===== src/rtl/ifetch_queue.sv =====
// ifetch_queue: sequential instruction fetch with a small output FIFO.
// Issues word-aligned requests to the I-cache, holds each request stable until
// ic_valid, and queues {pc, instr, fault} for decode. Redirects flush the queue.
// An outstanding response at redirect time is waited out and then dropped.
// Optional feature macro: IFETCH_QUEUE_BYPASS_EN (zero-latency bypass when empty).
module ifetch_queue #(
  parameter int unsigned DEPTH        = 4,
  parameter logic [31:0] RESET_VECTOR = 32'hfff00100
) (
  input  logic        clk,
  input  logic        reset,
  input  logic        redirect,
  input  logic [31:0] redirect_addr,
  output logic        ic_read_strobe,
  output logic [31:0] ic_read_addr,
  input  logic [31:0] ic_read_data,
  input  logic        ic_valid,
  input  logic        ic_stall,
  input  logic [2:0]  ic_fault,
  output logic        out_valid,
  output logic [31:0] out_instr,
  output logic [31:0] out_pc,
  output logic [2:0]  out_fault,
  input  logic        out_ready
);

  localparam int unsigned AW = $clog2(DEPTH);
  localparam int unsigned CW = $clog2(DEPTH) + 1;

  typedef enum logic [1:0] {
    S_FETCH   = 2'd0,
    S_DISCARD = 2'd1,
    S_HALT    = 2'd2
  } state_t;

  state_t state, state_next;

  logic [31:0] pc;
  logic [31:0] pend_pc;
  logic [31:0] redirect_target;

  logic [31:0] mem_instr [DEPTH];
  logic [31:0] mem_pc    [DEPTH];
  logic [2:0]  mem_fault [DEPTH];
  logic [AW-1:0] rd_ptr, wr_ptr;
  logic [CW-1:0] count;

  logic strobe;
  logic complete;
  logic accept;
  logic fifo_valid;
  logic bypass_valid;
  logic bypass_take;
  logic push;
  logic pop;
  logic [31:0] push_instr;

  // ic_stall is advisory only; the low address bits of a redirect are discarded
  logic unused_inputs;
  assign unused_inputs = ^{ic_stall, redirect_addr[1:0]};

  assign redirect_target = {redirect_addr[31:2], 2'b00};

  // Request handshake and push/pop qualification
  always_comb begin
    complete     = strobe && ic_valid;
    accept       = complete && (state == S_FETCH) && !redirect;
    fifo_valid   = (count != '0);
`ifdef IFETCH_QUEUE_BYPASS_EN
    bypass_valid = !fifo_valid && accept;
`else
    bypass_valid = 1'b0;
`endif
    bypass_take  = bypass_valid && out_ready;
    push         = accept && !bypass_take;
    pop          = fifo_valid && out_ready && !redirect;
    push_instr   = (ic_fault == 3'd0) ? ic_read_data : 32'h0;
  end

  // State register
  always_ff @(posedge clk) begin
    if (reset) state <= S_FETCH;
    else       state <= state_next;
  end

  // Next-state logic
  always_comb begin
    state_next = state;
    if (redirect) begin
      state_next = (strobe && !ic_valid) ? S_DISCARD : S_FETCH;
    end else begin
      case (state)
        S_FETCH:   if (accept && (ic_fault != 3'd0)) state_next = S_HALT;
        S_DISCARD: if (ic_valid) state_next = S_FETCH;
        S_HALT:    state_next = S_HALT;
        default:   state_next = S_FETCH;
      endcase
    end
  end

  // FSM outputs: strobe drops in the reset cycle itself
  always_comb begin
    strobe = 1'b0;
    if (!reset) begin
      strobe = ((state == S_FETCH) && (count < CW'(DEPTH))) || (state == S_DISCARD);
    end
    ic_read_strobe = strobe;
    ic_read_addr   = pc;
  end

  // Fetch PC and deferred redirect target
  always_ff @(posedge clk) begin
    if (reset) begin
      pc      <= RESET_VECTOR;
      pend_pc <= 32'h0;
    end else if (redirect) begin
      if (strobe && !ic_valid) pend_pc <= redirect_target;
      else                     pc      <= redirect_target;
    end else if ((state == S_DISCARD) && ic_valid) begin
      pc <= pend_pc;
    end else if (accept && (ic_fault == 3'd0)) begin
      pc <= pc + 32'd4;
    end
  end

  // FIFO pointers and occupancy
  always_ff @(posedge clk) begin
    if (reset || redirect) begin
      rd_ptr <= '0;
      wr_ptr <= '0;
      count  <= '0;
    end else begin
      if (push) wr_ptr <= wr_ptr + AW'(1);
      if (pop)  rd_ptr <= rd_ptr + AW'(1);
      case ({push, pop})
        2'b10:   count <= count + CW'(1);
        2'b01:   count <= count - CW'(1);
        default: count <= count;
      endcase
    end
  end

  // FIFO storage
  always_ff @(posedge clk) begin
    if (push) begin
      mem_instr[wr_ptr] <= push_instr;
      mem_pc[wr_ptr]    <= pc;
      mem_fault[wr_ptr] <= ic_fault;
    end
  end

  // Head presentation; fields read zero when nothing is valid
  always_comb begin
    out_valid = fifo_valid || bypass_valid;
    out_instr = 32'h0;
    out_pc    = 32'h0;
    out_fault = 3'd0;
    if (fifo_valid) begin
      out_instr = mem_instr[rd_ptr];
      out_pc    = mem_pc[rd_ptr];
      out_fault = mem_fault[rd_ptr];
    end else if (bypass_valid) begin
      out_instr = push_instr;
      out_pc    = pc;
      out_fault = ic_fault;
    end
  end

endmodule


===== config.mk =====
export PLATFORM = asap7
export DESIGN_NAME = ifetch_queue
export DESIGN_NICKNAME = d
export VERILOG_FILES = /design/src/rtl/ifetch_queue.sv
export SDC_FILE = /design/constraint.sdc
export NUM_CORES = 1
export LEC_CHECK = 0
export ABC_AREA = 0
export BUFFER_PORTS_ARGS = -buffer_cell BUFx3_ASAP7_75t_R
export CAP_MARGIN = 20
export CORE_ASPECT_RATIO = 1.4
export CORE_UTILIZATION = 33
export CORNER = TC
export CTS_BUF_LIST = BUFx8_ASAP7_75t_R
export CTS_CLUSTER_DIAMETER = 10
export CTS_CLUSTER_SIZE = 30
export DETAILED_ROUTE_END_ITERATION = 10
export SYNTH_ARGS = -nofsm -noshare
export SYNTH_HDL_FRONTEND = slang
export SYNTH_SLANG_ARGS = --single-unit

===== constraint.sdc =====
# times in ps, capacitances in fF
create_clock -name clk -period 940 [get_ports clk]
set_input_delay 141 -clock clk [delete_from_list [all_inputs] [get_ports clk]]
set_output_delay 141 -clock clk [all_outputs]
set_load 10 [all_outputs]

After elaboration in Yosys (flattened, before gate mapping)
Memories as Yosys holds them, arrays and structs flattened. A register that Yosys moved wholly into a read port is not among the register bits.
Cells that the tools add are included.

storage, ports and cells
  flip-flop bits (word level) = 71
  RAM bits = 268
  output and inout bits = 101
  memories = 3

operators by class
  $add $sub $neg = 5
  order comparisons = 1
  equal/unequal tests = 7
  mux-type cells = 23
  reductions and logical operators = 23

memory list
  name       words  bits a word  rd ports  clocked after Yosys merged registers in  write ports  line  text
  mem_instr  4      32           1         1                                        1            42    logic [31:0] mem_instr [DEPTH];
  mem_pc     4      32           1         1                                        1            43    logic [31:0] mem_pc [DEPTH];
  mem_fault  4      3            1         1                                        1            44    logic [2:0] mem_fault [DEPTH];

operators by type and width
  operator                                                             count
  32-bit two-way mux                                                   7
  32-bit by 3-bit adder with 32-bit output (second input constant)     1
  2-bit two-way mux                                                    9
  1-bit logical AND                                                    10
  3-bit nonzero test                                                   3
  3-bit != test (second input constant)                                2
  2-bit one-hot mux with 3 select lines                                1
  3-bit one-hot mux with 2 select lines                                1
  2-bit AND reduction                                                  3
  2-bit by 1-bit adder with 2-bit output (second input constant)       2
  2-bit by 1-bit == test with 1-bit output (second input constant)     2
  2-bit == test (second input constant)                                2
  1-bit two-way mux                                                    4
  3-bit by 1-bit adder with 3-bit output (second input constant)       1
  3-bit zero test                                                      1
  3-bit less-than comparator (second input constant)                   1
  3-bit two-way mux                                                    1
  3-bit by 1-bit subtractor with 3-bit output (second input constant)  1
  1-bit zero test                                                      2
  2-bit zero test                                                      1
  1-bit logical OR                                                     2
  2-bit != test (second input constant)                                1
  2-bit nonzero test                                                   1

Depth between registers and ports, before layout
Gate-level depths: netlist of run 1.

  word-level depth = 11
  gate-level depth with buffers = 10
  mapped depth without buffers = 6

Least setup slack after synthesis of run 1
OpenSTA, ideal clock, no wires.

  path type = input port to flip-flop
  from = input port redirect
  to = memory mem_pc[0][10]
  setup time = 20.3 ps
  arrival time = 409.1 ps
  setup slack = 510.7 ps
  stages on the path = 9
  path buffers = 3
  cell sequence = BUFx2 -> NOR2x1 -> AND5x1 -> BUFx3 -> AND2x2 -> NAND2x1 -> BUFx2 -> NAND2x1 -> OA21x2

between the ends
  word-level cells in the longest chain between the ends = 4

RTL lines
  element                                  line  text
  start, declared                          12    input logic redirect,
  1-bit zero test                          67    accept = complete && (state == S_FETCH) && !redirect;
  1-bit logical AND                        67
  1-bit two-way mux                        145   if (push) begin
  1-bit two-way mux (implied by the code)  147   mem_pc[wr_ptr] <= pc;
  end, declared                            43

No other way between the ends.

==> qor.csv, run 1 <==
metric,value,unit
status,"complete, no violations",
# setup viols final,0,
Hold Slack,64.5,ps
GRT Total Usage,7.74,%
number of hold buffers added after CTS,0,
Max clock buf depth,3,
crit-path max FO,165,
number of clock sinks,331,
post-synthesis sequential area ratio,41.2,%
Placed Area,246,sq um
M2 WL,2140,microns
Pint,623,uW
M4 WL,437,microns
dpl cells,2135,
Ys Warns,1,
fillers,3304,
Worst Hold Class,reg2reg,
M3 usage,17.0,%
Mapped Cells,1882,
final net count,1998,
Sequential Power Share,56.0,%
Fmax,1370,MHz
number of distinct library cells after synthesis,33,
DR iter-0 viols,354,
worst slew pin tran,250,ps
WL/cell,2.49,microns
Critical Path RT,799,ps
endpoints failing hold,0,
Avg Synthesized Cell Area,0.125,sq um
M4 usage,1.89,%
Layout area overhead,7.77,%
Setup TNS,0,ps
post-CTS setup buffers,0,
Slew Limit Fails,0,
max-capacitance violation count,0,
Starting Density,33.3,%
diode count,0,
most used cells in the layout excluding fill and tap cells,"DFFHQNx1 (329), NAND2x1 (304), OA21x2 (219), INVx1 (187), OA211x2 (179)",
XOR/XNOR Fraction of Synth Area,0.616,%
post_cts resized,0,
post-synthesis adder-cell area fraction,0,%
DP Wirelength,3320,microns
Residual DRC,0,
Overall Power,875,uW
Worst-Skew Late Latency,90,ps
Core Area,704,sq um
CTS tree,built,
compound-gate portion of the synthesized area,27.3,%
register area,96.6,sq um
die height,33.5,microns
switching power,251,uW
clock share of power,27.1,%
Leak,255,nW
routed via count,15973,
largest family of logic cells by synthesized area,compound AO/OA/AOI/OAI gates,
Power Density,3470,nW/um^2
share of layout cells above drive strength 1,38.6,%
RD Place Congestion,0.531,
vias in the first global route,14736,
Sw Share,28.7,%
DR WL M3,2740,microns
Setup CP Type,reg2out,
Top Ports,174,
Pre-antenna DRT Iters,4,
Syn Std Cell Area,234,sq um
final worst-path cycle share,77.7,%
largest net degree at the start of global routing,261,
Routed Antenna Nets,0,
Multi-input gate area,117,sq um
Worst setup EP type,primary output,
RSZ-0062 raised after global routing,no,
I/O Buffers,166,
Die Wd,24.5,microns
Non-Filler Instances,2167,
row count,116,
GRT overflow,0,
VDD IR max,1.24,mV
first-pass GRT wire length,8190,microns
Worst Skew,8.48,ps
arrival time worst endpoint,589,ps
TritonCTS buffer count,18,
final WL,5410,microns
H-tree depth,1,
simple-gate share of the synthesized area,22.1,%
post-DR vias/cell,7.37,
max_slew headroom,22.0,%
"FF+latch count, synth",331,
GRT busiest layer,M2,
clock root cell,BUFx8,
full die area,822,sq um
final instance area,253,sq um
clock-pin transition on the worst setup and hold timing paths,31,ps
Worst R2R Setup Slack,446,ps
"commonest non-fill, non-tap cell in the layout",DFFHQNx1,
Comb pwr share,16.9,%
Setup crit start kind,register,
M2 Usage GRT,17.3,%
min cycle time layout,730,ps
[metal layers]
metal | vias up | part of all wire, %
M7 | - | 0
M6 | 0 | 0
M5 | 0 | 1.6
M4 | 93 | 8.1
M3 | 699 | 51
M2 | 8856 | 40
M1 | 6325 | -
[path summary, 6_finish.rpt]
path	start	to	cells after the start
hold / removal	mem_instr[2][7]	mem_instr[2][7]	2
setup / recovery	register	out_instr[27]	6
setup reg to reg	state[1]	ic_read_addr[14]	6
hold reg to reg	mem_instr[2][7]	mem_instr[2][7]	2
[final cells by class]
cell class              count  share of cell area [%]
inverters                 188                    3.26
clock buffers              19                    1.32
flip-flops and latches    331                    38.2
repair buffers            185                    6.94
tie cells                   4                  0.0693
well taps                 232                    2.68
clock inverters            11                    1.08
multi-input cells        1197                    46.4
[critical path, cell delays in order, from the launching register on]
cell	delay, ps
DFFHQNx3	76
BUFx24	32
BUFx24	30
BUFx24	78
OA211x2	78
OA21x2	28
BUFx3	30
[synth_stat cells]
library cell / count / area share (%)
AOI221x1: 1 / 0.087
OR5x1: 4 / 0.20
OA22x2: 1 / 0.062
BUFx2: 158 / 4.9
OAI21x1: 9 / 0.45
NOR3x1: 4 / 0.27
AND5x1: 1 / 0.050
TIELOx1: 1 / 0.019
BUFx4f: 1 / 0.050
AOI211x1: 2 / 0.15
AO21x1: 159 / 5.9
AO32x1: 2 / 0.10
OA21x2: 219 / 9.5
BUFx3: 3 / 0.11
AND3x1: 14 / 0.52
OA211x2: 179 / 8.9
AOI22x1: 1 / 0.062
INVx1: 188 / 3.5
OR4x1: 15 / 0.65
DFFHQNx1: 331 / 41
NAND3x1: 3 / 0.21
AND2x2: 114 / 4.3
OR3x1: 31 / 1.2
NOR2x1: 86 / 3.2
XOR2x2: 4 / 0.27
NAND2x1: 304 / 11
AO31x2: 1 / 0.10
OR2x2: 5 / 0.19
XNOR2x2: 5 / 0.34
BUFx6f: 3 / 0.19
AOI21x1: 8 / 0.40
AO22x1: 1 / 0.056
AO221x1: 24 / 1.5
[power by group through the flow]
| stage | clock network [mW] | logic, mW | registers (mW) |
|---|---|---|---|
| 2_1_floorplan | 0 | 0.130 | 0.502 |
| 3_3_place_gp | 0 | 0.147 | 0.508 |
| 3_5_place_dp | 0 | 0.148 | 0.509 |
| 4_1_cts | 0.243 | 0.148 | 0.490 |
| 5_1_grt | 0.255 | 0.155 | 0.492 |
| 6_report | 0.237 | 0.148 | 0.490 |
[registers in the layout, summed over array words and instances, names as in the netlist, named ones only]
register / count
mem_instr: 128
mem_pc: 120
ic_read_addr: 30
pend_pc: 30
mem_fault: 12
count: 3
rd_ptr: 2
state: 2
wr_ptr: 2
[cell families after synthesis]
family,count (synthesis)
AOI/OAI and AO/OA,607
xor gates and xnor gates,9
buffers and inverters,353
DFF,331
other,1
and+or+nand+nor,581
[through the flow]
step           setup slack (ps)  utilization (%)
6_report                    210             35.9
3_3_place_gp                260             34.9
3_5_place_dp                261             34.9
2_1_floorplan               511                -
4_1_cts                     355             35.8
5_1_grt                     240             35.9
(Power assumes the default switching activity.)
==> run 2: changes to the inputs <==
- ABC_AREA: 0 -> 1
- clock period: 940 -> 725 ps (I/O delays scaled with it)
==> run 2 against run 1 <==
  * Cell count grew 3.7%
  * Synthesized area grew 2.6%
  * Flip-flop and latch count is the same
  * Wire length grew 2.6%
  * Die area grew 2.4%
  * Sequential share of layout area shrank 0.88 points
  * Register-to-register slack lost 190 ps
  * Clock power grew 22%
==> qor.csv, run 2 <==
metric,value,unit,change
GRT Total Usage,7.75,%,+0.013 points
Post-synth top cells,"AO21x1 (424), DFFHQNx1 (331), NAND2x1 (204)",,
Worst setup EP type,primary output,,
M4 WL,430,microns,-1.6%
RSZ-0062 raised after global routing,no,,
Worst Hold End,pend_pc[12],,
largest net degree at the start of global routing,66,,-75%
"commonest non-fill, non-tap cell in the layout",AO21x1,,
synth top area cells,"DFFHQNx1 (40%), AO21x1 (15%), OA21x2 (8.0%)",,
endpoints failing hold,0,,unchanged
Leak,243,nW,-4.5%
number of distinct library cells after synthesis,35,,+6.1%
Critical Path RT,616,ps,-183 ps
Core Area,718,sq um,+2.1%
vias in the first global route,15388,,+4.4%
DR iter-0 viols,241,,-32%
Ys Warns,1,,unchanged
Fmax,1800,MHz,
DR WL M3,2770,microns,+1.4%
max_slew headroom,36.8,%,+15 points
Mapped Cells,1940,,+3.1%
uppermost layer routed,M5,,
arrival time worst endpoint,446,ps,-144 ps
Avg Synthesized Cell Area,0.124,sq um,-0.51%
VDD IR max,1.45,mV,+17%
M2 WL,2210,microns,+3.1%
final worst-path cycle share,76.5,%,
Setup CP Type,reg2out,,
status,"complete, no violations",,
DP Wirelength,3700,microns,+11%
Residual DRC,0,,unchanged
crit-path max FO,54,,-67%
most used cells in the layout excluding fill and tap cells,"AO21x1 (424), DFFHQNx1 (329), NAND2x1 (204), BUFx3 (194), OA21x2 (189)",,
max incr delay on CP,112,ps,+34 ps
Worst-Skew Late Latency,89,ps,about the same
number of clock sinks,331,,unchanged
Die Wd,24.8,microns,+1.2%
fillers,3401,,+2.9%
Slew Limit Fails,0,,unchanged
Starting Density,33.5,%,+0.16 points
row count,117,,+0.86%
routed via count,16611,,+4.0%
post-DR vias/cell,7.39,,+0.29%
Placed Area,253,sq um,+3.0%
post_cts resized,0,,unchanged
reg2reg path depth,10,,+4
min cycle time layout,554,ps,
R2R Path Start,state[1],,
clock-pin transition on the worst setup and hold timing paths,34,ps,+3 ps
post-CTS setup buffers,0,,unchanged
Layout area overhead,7.55,%,
Most used DFF post-synth,DFFHQNx1,,
post-synthesis sequential area ratio,40.2,%,-1.0 points
share of layout cells above drive strength 1,24.8,%,-14 points
final instance area,258,sq um,+2.3%
Pre-antenna DRT Iters,5,,+1
CP max-delay cell,DFFHQNx3,,
Top Registers,"mem_instr: 128 flops, mem_pc: 120 flops",,
first-pass GRT wire length,8480,microns,+3.5%
Most common cell on crit path,AO21x1,,
Non-Filler Instances,2247,,+3.7%
full die area,842,sq um,+2.4%
RD Place Congestion,0.546,,+2.7%
TritonCTS buffer count,17,,-1
asr flop ratio synth,0,%,unchanged
Power Density,4470,nW/um^2,+29%
WL/cell,2.47,microns,-1.1%
Routed Antenna Nets,0,,unchanged
I/O Buffers,166,,unchanged
diode count,0,,unchanged
Worst Hold Class,in2reg,,
CTS tree,built,,
largest register by flop count,mem_instr,,
hold path startpoint,redirect_addr[12],,
"Critical Path, Cell by Cell","INVx4, BUFx6f, AO21x1, AO21x1, AOI21x1, BUFx3",,
Synth area leader,DFFHQNx1,,
Overall Power,1.16,mW,+32%
max FFs per register,128,,unchanged
Top delay family on crit path,buffers and inverters,,
Worst R2R Setup Slack,257,ps,-189 ps
Worst Skew,8.73,ps,+0.252 ps
die height,33.9,microns,+1.2%
Top Ports,174,,unchanged
Yosys top cell area share,40.2,%,-1.0 points
final WL,5540,microns,+2.6%
number of hold buffers added after CTS,0,,unchanged
"FF+latch count, synth",331,,unchanged
Max clock buf depth,3,,unchanged
worst slew pin tran,202,ps,-47.5 ps
dpl cells,2219,,+3.9%
worst hold path depth,2,,unchanged
final net count,2077,,+4.0%
Setup crit start kind,register,,
max-capacitance violation count,0,,unchanged
CP Buf/Inv Count,3,,-1
Setup TNS,0,ps,unchanged
leading cell type by number of instances after synthesis,AO21x1,,
Syn Std Cell Area,240,sq um,+2.6%
H-tree depth,1,,unchanged
GRT overflow,0,,unchanged
clock root cell,BUFx8,,
reg-to-reg endpoint,mem_instr[3][4],,
# setup viols final,0,,unchanged
run 2: how the worst max path moves through the flow:
stage                     startpoint                to  slack [ps]  cells after the start
final                       register        out_pc[17]         171                      6
after CTS                   register        out_pc[16]         175                      6
after global routing        register        out_pc[17]         151                      6
after floorplan             count[0]      out_fault[0]         367                      5
after global placement         reset  mem_instr[3][10]         184                     10
after detailed placement       reset   mem_instr[3][9]         176                     10
run 2: kinds of logic after synthesis:
family / count (synthesis) / share of synthesized area (%)
xor gates and xnor gates: 3 / 0.200
other: 1 / 0.0182
DFF: 331 / 40.2
AOI/OAI and AO/OA: 801 / 32.8
and+or+nand+nor: 494 / 18.8
buffers and inverters: 310 / 8.06
run 2: report_power, final:
part	total (mW)	internal [mW]	switching, mW
clock	0.288	0.0981	0.190
combinational	0.234	0.117	0.118
sequential	0.633	0.601	0.0325
total	1.16	0.816	0.340
run 2: per-layer routing:
layer,vias up,global-route usage [%]
M1,6560,-
M2,9199,18.0
M3,751,16.5
M4,101,1.54
M5,0,1.45
M6,0,0
M7,-,0
run 2: layout make-up:
class                   count  area (sq um)  share of cell area [%]
clock buffers              18          3.15                    1.22
clock inverters            10          2.29                   0.886
tie cells                   4         0.175                  0.0677
well taps                 234          6.82                    2.64
flip-flops and latches    331          96.6                    37.4
inverters                 149          6.74                    2.61
multi-input cells        1298           124                    48.1
repair buffers            203          18.3                    7.10
run 2: worst register-to-register path: cells and delay by family (launching register included):
family | cells | stage delay (ps)
buffers and inverters | 3 | 167
flip-flops | 1 | 69
AO/OA/AOI/OAI | 1 | 19
AND/OR/NAND/NOR | 6 | 201
run 2: per-stage QoR:
step | util (%) | setup slack, ps | hold slack [ps]
3_5_place_dp | 35.2 | 176 | 52.5
2_1_floorplan | - | 367 | 50.5
5_1_grt | 36.0 | 151 | 30.7
4_1_cts | 36.0 | 175 | 34.5
3_3_place_gp | 35.2 | 184 | 51.9
6_report | 36.0 | 171 | 38.3
==> run 3: changes to the inputs <==
- clock period: 725 -> 564 ps (I/O delays scaled with it)
==> run 3 against run 2 <==
  * Clock power grew 28%
  * Via count is essentially flat
  * Sequential share of layout area grew 0.17 points
  * First-iteration DRC count grew 6.6%
  * Flip-flop and latch count is the same
  * Utilization shrank 0.16 points
  * Critical path depth shrank 1
  * Combinational power grew 29%
  * Clock-buffer cell count is the same
  * Wire length shrank 0.54%
  * Cell count shrank 0.36%
  * Critical path type unchanged
  * Critical endpoint is now out_pc[23]
==> qor.csv, run 3 (synthesized netlist as in run 2, its figures left out) <==
metric,value,unit,change
row count,117,,unchanged
GRT overflow,0,,unchanged
post_cts resized,0,,unchanged
Placed Area,252,sq um,-0.25%
H-tree depth,1,,unchanged
VDD IR max,1.96,mV,+35%
M4 WL,396,microns,-7.9%
Starting Density,33.5,%,unchanged
worst hold path depth,2,,unchanged
final instance area,257,sq um,-0.46%
Power Density,5770,nW/um^2,+29%
Routed Antenna Nets,0,,unchanged
Max clock buf depth,3,,unchanged
R2R Path Start,state[1],,
Worst Hold Class,in2reg,,
Fmax,2040,MHz,
largest net degree at the start of global routing,131,,+98%
full die area,842,sq um,unchanged
"commonest non-fill, non-tap cell in the layout",AO21x1,,
diode count,0,,unchanged
max FFs per register,128,,unchanged
Leak,242,nW,-0.59%
RD Place Congestion,0.544,,-0.27%
first-pass GRT wire length,8540,microns,+0.68%
Core Area,718,sq um,unchanged
final worst-path cycle share,86.8,%,
largest register by flop count,mem_instr,,
reg2reg path depth,10,,unchanged
fillers,3425,,+0.71%
vias in the first global route,15769,,+2.5%
GRT Total Usage,7.77,%,+0.016 points
Residual DRC,0,,unchanged
max_slew headroom,31.0,%,-5.8 points
Pre-antenna DRT Iters,4,,-1
max-capacitance violation count,0,,unchanged
min cycle time layout,490,ps,
DR iter-0 viols,257,,+6.6%
most used cells in the layout excluding fill and tap cells,"AO21x1 (424), DFFHQNx1 (329), NAND2x1 (204), OA21x2 (189), BUFx3 (186)",,
arrival time worst endpoint,405,ps,-40 ps
I/O Buffers,166,,unchanged
status,"complete, no violations",,
# setup viols final,0,,unchanged
WL/cell,2.46,microns,-0.19%
Worst-Skew Late Latency,87,ps,-2 ps
Worst Hold End,mem_fault[3][0],,
final WL,5510,microns,-0.54%
number of hold buffers added after CTS,0,,unchanged
Worst setup EP type,primary output,,
Top Registers,"mem_instr: 128 flops, mem_pc: 120 flops",,
M2 WL,2190,microns,-0.72%
endpoints failing hold,0,,unchanged
RSZ-0062 raised after global routing,no,,
post-CTS setup buffers,0,,unchanged
number of clock sinks,331,,unchanged
final net count,2069,,-0.39%
Critical Path RT,479,ps,-137 ps
clock-pin transition on the worst setup and hold timing paths,36,ps,+2 ps
Die Wd,24.8,microns,unchanged
worst slew pin tran,221,ps,+18.7 ps
CTS tree,built,,
DP Wirelength,3620,microns,-2.3%
hold path startpoint,ic_fault[0],,
Slew Limit Fails,0,,unchanged
Worst Skew,6.80,ps,-1.93 ps
Setup CP Type,reg2out,,
Layout area overhead,7.06,%,
clock root cell,BUFx8,,
TritonCTS buffer count,17,,unchanged
Top Ports,174,,unchanged
Worst R2R Setup Slack,162,ps,-96 ps
DR WL M3,2780,microns,+0.29%
die height,33.9,microns,unchanged
routed via count,16609,,-0.012%
Setup crit start kind,register,,
crit-path max FO,130,,+140%
share of layout cells above drive strength 1,24.5,%,-0.25 points
reg-to-reg endpoint,mem_instr[3][5],,
post-DR vias/cell,7.42,,+0.35%
Setup TNS,0,ps,unchanged
==> run 3: cell type report <==
| class | instances | area (sq um) | share of cell area [%] |
|---|---|---|---|
| inverters | 149 | 6.74 | 2.62 |
| clock inverters | 10 | 1.75 | 0.680 |
| tie cells | 4 | 0.175 | 0.0680 |
| multi-input cells | 1298 | 124 | 48.3 |
| flip-flops and latches | 331 | 96.6 | 37.5 |
| repair buffers | 195 | 17.7 | 6.88 |
| well taps | 234 | 6.82 | 2.65 |
| clock buffers | 18 | 3.15 | 1.22 |
==> run 3: critical path, stage by stage (launching register included) <==
cell      delay, ps
DFFHQNx3         82
BUFx6f           64
AO21x1           47
AO21x1           27
AOI21x1          14
BUFx3            38
==> run 3: how the worst max path moves through the flow <==
stage | start | to | slack, ps | cells after the start
2_1_floorplan | count[0] | out_fault[0] | 231 | 5
3_3_place_gp | redirect | ic_read_addr[3] | 103 | 9
3_5_place_dp | reset | mem_instr[3][22] | 98 | 10
4_1_cts | register | out_instr[25] | 75 | 6
5_1_grt | register | out_pc[18] | 59 | 5
6_report | register | out_pc[23] | 74 | 5
==> run 3: layer usage <==
metal / part of all wire, % / vias to the layer above / GRT usage, %
M2: 40 / 9202 / 17.9
M1: - / 6544 / -
M3: 50 / 750 / 16.8
M4: 7.2 / 111 / 1.33
M5: 2.5 / 2 / 1.55
M6: 0 / 0 / 0
M7: 0 / - / 0
==> run 3: through the flow <==
stage	util, %	hold slack, ps	cells	worst slack, ps	power (mW)
after floorplan	-	50.5	1943	231	1.10
after global placement	35.1	51.7	2211	103	1.14
after detailed placement	35.1	52.2	2211	97.8	1.15
after CTS	35.8	10.9	2239	74.7	1.49
after global routing	35.8	7.77	2239	59.3	1.53
final	35.8	12.8	2239	74.3	1.49
==> run 3: report_power, final <==
part           total (mW)  switching, mW  internal [mW]
Clock               0.370          0.244          0.127
Combinational       0.301          0.151          0.150
Sequential          0.814         0.0414          0.773
